File: config.mk
export PLATFORM = ihp-sg13g2
export DESIGN_NAME = ibex_md_issue_ctrl
export DESIGN_NICKNAME = d
export VERILOG_FILES = /design/src/rtl/ibex_pkg.sv /design/src/rtl/ibex_md_result_cache.sv /design/src/rtl/ibex_md_issue_ctrl.sv
export SDC_FILE = /design/constraint.sdc
export NUM_CORES = 1
export LEC_CHECK = 0
export ABC_AREA = 1
export ABC_CLOCK_PERIOD_IN_PS = 1500
export BUFFER_PORTS_ARGS = -buffer_cell sg13g2_buf_2
export CAP_MARGIN = 10
export CELL_PAD_IN_SITES_DETAIL_PLACEMENT = 1
export CELL_PAD_IN_SITES_GLOBAL_PLACEMENT = 1
export CORE_MARGIN = 22
export CORE_UTILIZATION = 41
export DETAILED_ROUTE_END_ITERATION = 7
export PLACE_DENSITY_LB_ADDON = 0.2
export SYNTH_ARGS = -nofsm -noshare
export SYNTH_HDL_FRONTEND = slang
export SYNTH_SLANG_ARGS = --single-unit
export TNS_END_PERCENT = 100
File: constraint.sdc
create_clock -name clk_i -period 1.5 [get_ports clk_i]
set_clock_uncertainty 0.05 [all_clocks]
set_input_delay 0.15 -clock clk_i [delete_from_list [all_inputs] [get_ports clk_i]]
set_output_delay 0.15 -clock clk_i [all_outputs]
set_load 0.05 [all_outputs]
File: src/rtl/ibex_pkg.sv
// Shared types for the mul/div issue controller: operator and state encodings
// plus the request bundle that is latched on accept and used as the cache key.
package ibex_pkg;

    typedef enum logic [1:0] {
        MD_OP_MULL = 2'd0,
        MD_OP_MULH = 2'd1,
        MD_OP_DIV  = 2'd2,
        MD_OP_REM  = 2'd3
    } md_op_e;

    typedef enum logic [1:0] {
        MD_ISSUE_IDLE  = 2'd0,
        MD_ISSUE_RUN   = 2'd1,
        MD_ISSUE_DRAIN = 2'd2,
        MD_ISSUE_DONE  = 2'd3
    } md_issue_state_e;

    typedef struct packed {
        md_op_e      op;
        logic [1:0]  signed_mode;
        logic [31:0] op_a;
        logic [31:0] op_b;
    } md_req_t;

    function automatic logic md_op_is_div(input md_op_e op);
        return op[1];
    endfunction

endpackage

File: src/rtl/ibex_md_result_cache.sv
// Single-entry cache of the last completed mul/div op (key + result), used only
// when IBEX_MD_RESULT_CACHE_EN is defined.
module ibex_md_result_cache
    import ibex_pkg::*;
(
    input  logic        clk_i,
    input  logic        rst_ni,
    input  logic        flush_i,
    input  md_req_t     lookup_i,
    input  logic        upd_i,
    input  md_req_t     upd_req_i,
    input  logic [31:0] upd_result_i,
    output logic        hit_o,
    output logic [31:0] result_o
);

    logic        valid_q;
    md_req_t     key_q;
    logic [31:0] res_q;

    // Flush wins over a same-cycle update so a killed context never seeds a hit.
    always_ff @(posedge clk_i or negedge rst_ni) begin
        if (!rst_ni) begin
            valid_q <= 1'b0;
        end else if (flush_i) begin
            valid_q <= 1'b0;
        end else if (upd_i) begin
            valid_q <= 1'b1;
        end
    end

    always_ff @(posedge clk_i or negedge rst_ni) begin
        if (!rst_ni) begin
            key_q <= '0;
            res_q <= '0;
        end else if (upd_i) begin
            key_q <= upd_req_i;
            res_q <= upd_result_i;
        end
    end

    assign hit_o    = valid_q & (key_q == lookup_i);
    assign result_o = res_q;

endmodule

File: src/rtl/ibex_md_issue_ctrl.sv
// Execute-stage issue controller in front of the multdiv unit. Holds enables until
// valid, drains killed ops (multdiv has no clear). Optional: IBEX_MD_RESULT_CACHE_EN.
module ibex_md_issue_ctrl
    import ibex_pkg::*;
#(
    parameter bit RESULT_REG = 1'b1
) (
    input  logic        clk_i,
    input  logic        rst_ni,
    input  logic        md_req_i,
    input  logic [1:0]  md_operator_i,
    input  logic [1:0]  md_signed_mode_i,
    input  logic [31:0] md_op_a_i,
    input  logic [31:0] md_op_b_i,
    input  logic        flush_i,
    output logic        md_ready_o,
    output logic        md_busy_o,
    output logic [31:0] md_result_o,
    output logic        md_result_valid_o,
    output logic        mult_en_o,
    output logic        div_en_o,
    output logic [1:0]  operator_o,
    output logic [1:0]  signed_mode_o,
    output logic [31:0] op_a_o,
    output logic [31:0] op_b_o,
    input  logic [31:0] multdiv_result_i,
    input  logic        multdiv_valid_i
);

    md_issue_state_e state_q, state_d;
    md_req_t         req_q, req_d, in_req;
    logic [31:0]     result_q, result_d;
    logic            cache_hit;
    logic [31:0]     cache_result;
    logic            accept;

    assign in_req = '{op:          md_op_e'(md_operator_i),
                      signed_mode: md_signed_mode_i,
                      op_a:        md_op_a_i,
                      op_b:        md_op_b_i};

`ifdef IBEX_MD_RESULT_CACHE_EN
    logic cache_upd;

    // Only a genuine completion (valid without flush in RUN) refreshes the entry.
    assign cache_upd = (state_q == MD_ISSUE_RUN) & multdiv_valid_i & ~flush_i;

    ibex_md_result_cache u_result_cache (
        .clk_i        (clk_i),
        .rst_ni       (rst_ni),
        .flush_i      (flush_i),
        .lookup_i     (in_req),
        .upd_i        (cache_upd),
        .upd_req_i    (req_q),
        .upd_result_i (multdiv_result_i),
        .hit_o        (cache_hit),
        .result_o     (cache_result)
    );
`else
    assign cache_hit    = 1'b0;
    assign cache_result = '0;
`endif

    always_ff @(posedge clk_i or negedge rst_ni) begin
        if (!rst_ni) begin
            state_q  <= MD_ISSUE_IDLE;
            req_q    <= '0;
            result_q <= '0;
        end else begin
            state_q  <= state_d;
            req_q    <= req_d;
            result_q <= result_d;
        end
    end

    always_comb begin
        state_d           = state_q;
        req_d             = req_q;
        result_d          = result_q;
        accept            = 1'b0;
        md_ready_o        = 1'b0;
        mult_en_o         = 1'b0;
        div_en_o          = 1'b0;
        md_result_valid_o = 1'b0;
        md_result_o       = result_q;

        unique case (state_q)
            MD_ISSUE_IDLE: begin
                accept     = md_req_i & ~flush_i;
                md_ready_o = accept;
                if (accept) begin
                    req_d = in_req;
                    if (cache_hit) begin
                        result_d = cache_result;
                        state_d  = MD_ISSUE_DONE;
                    end else begin
                        state_d  = MD_ISSUE_RUN;
                    end
                end
            end

            MD_ISSUE_RUN: begin
                mult_en_o = ~md_op_is_div(req_q.op);
                div_en_o  = md_op_is_div(req_q.op);
                if (multdiv_valid_i) begin
                    // The unit is already idle again, so a same-cycle flush needs no drain.
                    state_d = MD_ISSUE_IDLE;
                    if (!flush_i) begin
                        result_d = multdiv_result_i;
                        if (RESULT_REG) begin
                            state_d = MD_ISSUE_DONE;
                        end else begin
                            md_result_valid_o = 1'b1;
                            md_result_o       = multdiv_result_i;
                        end
                    end
                end else if (flush_i) begin
                    state_d = MD_ISSUE_DRAIN;
                end
            end

            MD_ISSUE_DRAIN: begin
                mult_en_o = ~md_op_is_div(req_q.op);
                div_en_o  = md_op_is_div(req_q.op);
                if (multdiv_valid_i) begin
                    state_d = MD_ISSUE_IDLE;
                end
            end

            MD_ISSUE_DONE: begin
                md_result_valid_o = ~flush_i;
                state_d           = MD_ISSUE_IDLE;
            end

            default: state_d = MD_ISSUE_IDLE;
        endcase
    end

    assign md_busy_o     = (state_q != MD_ISSUE_IDLE);
    assign operator_o    = req_q.op;
    assign signed_mode_o = req_q.signed_mode;
    assign op_a_o        = req_q.op_a;
    assign op_b_o        = req_q.op_b;

endmodule

==> results.cfg <==
[cells_and_area]
seqCellArea_mm2 = 0.004997
fin_cells = 607
post-route-util = 0.6441
fillers = 989
syn_to_final_growth_pct = 56.01
multiInputGateArea_mm2 = 0.002001
nNetsFinal = 704
n_antenna_cell = 0
final_layout_size_suffix_gt1_frac = 0.3904

[floorplan]
initial_core_util = 0.4129
core-area_mm2 = 0.01759
rows = 35
die_w_um = 177.1
taps = 0
top_level_ports = 210
dieArea_mm2 = 0.03136
fp.dieH_um = 177.1

[pwr]
combPwrFrac = 0.398
p_leak_nw = 447.2
pwr-share-seq = 0.481
switchingPower_mw = 4.404
p_int_mw = 8.083
power_density_mw_per_mm2 = 1102
clockPowerShare = 0.120
vdd.ir_drop.worst_mv = 7.307
sw_frac_of_total = 0.3527

[detailed_routing]
drcViolationCount = 0
drt_iter0_markers = 106
wl_um = 21380
first_pass_iters = 4
via_per_inst = 5.367
via_count = 3258
postRouteAntennaNets = 0
wl_per_cell_um = 35.23

[clocking]
cts_buffer_depth = 2
insertion_delay_ns = 0.33
cts_tree = done
cts_sinks = 102
postCtsSetupRepairBufs = 0
clk_pin_slew_worst_paths_ns = 0.03
cts_buffers = 17
htree_levels = 4
cts_root_buffer = buf_4

[timing]
slew_violations = 0
fin_hold_ws_ns = 0.02895
timing.fmax_mhz = 717.4
setup_tns_ns = 0
fin_crit_ns = 1.394
setup_viol_count_final = 0
tightestPinTransition_ns = 0.2521
rsz0062_at_grt = no
hold_violations = 0
relSlewSlack = 0.8995
fin_crit_sh = 0.9293
drv_fanout = 1

[critical_path]
startpoint_type = register
path_class = register to primary output
cp_max_fo = 6
rr_worst_depth = 6
r2r_start = state_q[1]
required_ns = 1.30
rr_endpoint = op_b_o[4]
crit_arrival_ns = 1.19
startpoint = state_q[1]
critical_path.endpoint_type = primary output
rrSetupSlack_ns = 0.18

[synth]
synth_cells = 244
seq_area_frac_synth = 0.6880
syn_nets = 349
yosys_warnings = 1
syn_area_per_cell_um2 = 29.77
netlist_area_mm2 = 0.007263
yosysMostFrequentCell = dfrbpq_1
synth-seq-cells = 102
ys.flop_type = dfrbpq_1
synthTopCellsByCount = dfrbpq_1 (102), mux2_1 (100), nand2_1 (8)
synth_top_area_cell = dfrbpq_1
synth.area.top_cells = dfrbpq_1 (69%), mux2_1 (25%), buf_8 (1.6%), buf_4 (1.4%), nand2_1 (0.80%)
synth_top_area_share = 0.6880
synth.distinct_cells = 15

[global_route]
antenna_found_initial = 0
grt_pass1_wl_um = 30650
grt_pass1_vias = 3683
grt_max_degree = 17
gr-usage-all-layers = 0.09159
overflow = 0

[placement]
placed_cells = 479
routabilityCongestion = 0.5923
post-dp-hpwl_um = 14870
port_buffers = 209

[job]
maxCapViolCount = 0

[worst_hold_path]
worstHoldPathType = primary input to register
hp-start = multdiv_valid_i
holdPathStages = 4
min_delay_worst_endpoint = state_q[1]

[status]
failed_checks = fanout limit
status = complete, but fails checks
## worst max path at each step
| stage | end | slack (ns) |
|---|---|---|
| finish | md_ready_o | 0.11 |
| global route | md_ready_o | 0.007 |
| CTS | md_ready_o | 0.04 |
| detailed placement | op_b_o[4] | 0.19 |
| global placement | op_a_o[13] | 0.30 |
| floorplan | md_ready_o | 0.54 |
## registers in the layout, indices dropped and copies added (netlist names)
register	flops
op_b_o	32
state_q	2
signed_mode_o	2
op_a_o	32
md_result_o	32
operator_o	2
## layout by cell type, fill, tap and decap left out
cell / n
nand2_1: 8
inv_1: 17
buf_8: 16
nand3_1: 4
nor2_1: 2
nor2b_1: 2
buf_4: 2
nor2_2: 2
buf_1: 30
nand4_1: 1
a21oi_1: 1
mux2_1: 100
o21ai_1: 1
nor3_1: 1
buf_2: 216
dlygate4sd3_1: 101
inv_2: 1
dfrbpq_1: 102
## kinds of logic after synthesis
logic type | Yosys count | share of synthesized area
AO/OA/AOI/OAI | 2 | 0.002498
buffers and inverters | 20 | 0.03647
flip-flops | 102 | 0.6880
multiplexers | 100 | 0.2498
AND/OR/NAND/NOR | 20 | 0.02323
## power by group through the flow
stage	Sequential [mW]	Combinational, mW	Clock, mW
3_5_place_dp	6.01	4.80	0
3_3_place_gp	6.00	4.73	0
2_1_floorplan	8.12	1.12	0
5_1_grt	6.13	5.21	1.62
6_report	6.01	4.97	1.50
4_1_cts	6.00	4.97	1.53
## timing repair
action                                 4_1_cts  5_1_grt
endpoints found under the hold margin      102        0
setup endpoints to repair                    0        1
hold buffers                               101        0
resized for setup                            0        1
## layout make-up
cell class / instances / share of cell area
multi-input combinational: 122 / 0.1766
clock buffer: 17 / 0.03459
clock inverter: 10 / 0.004804
sequential: 102 / 0.4410
timing repair buffer: 348 / 0.3390
inverter: 8 / 0.004003
## layer usage
layer   vias to the layer above  routed length [µm]  GRT usage
Metal2                     1568               12080     0.2424
Metal1                     1654                   -          -
Metal3                       36                8948     0.1361
Metal4                        0                 358  0.0008766
Metal5                        -                   0          0
## metrics by stage
step	instance area [µm²]	power, mW	setup WS (ns)
floorplan	7263	9.242	0.5416
global placement	9226	10.74	0.3039
detailed placement	9233	10.82	0.1926
CTS	11330	12.50	0.03967
global route	11330	12.96	0.007103
finish	11330	12.49	0.1060
## critical path, cell delays in order (launching register included)
cell and delay, ns:
dfrbpq_1 0.22, nor2_2 0.09, nand2_1 0.16, buf_2 0.18, inv_1 0.06, buf_2 0.16
Power figures use the tool's default switching activity.
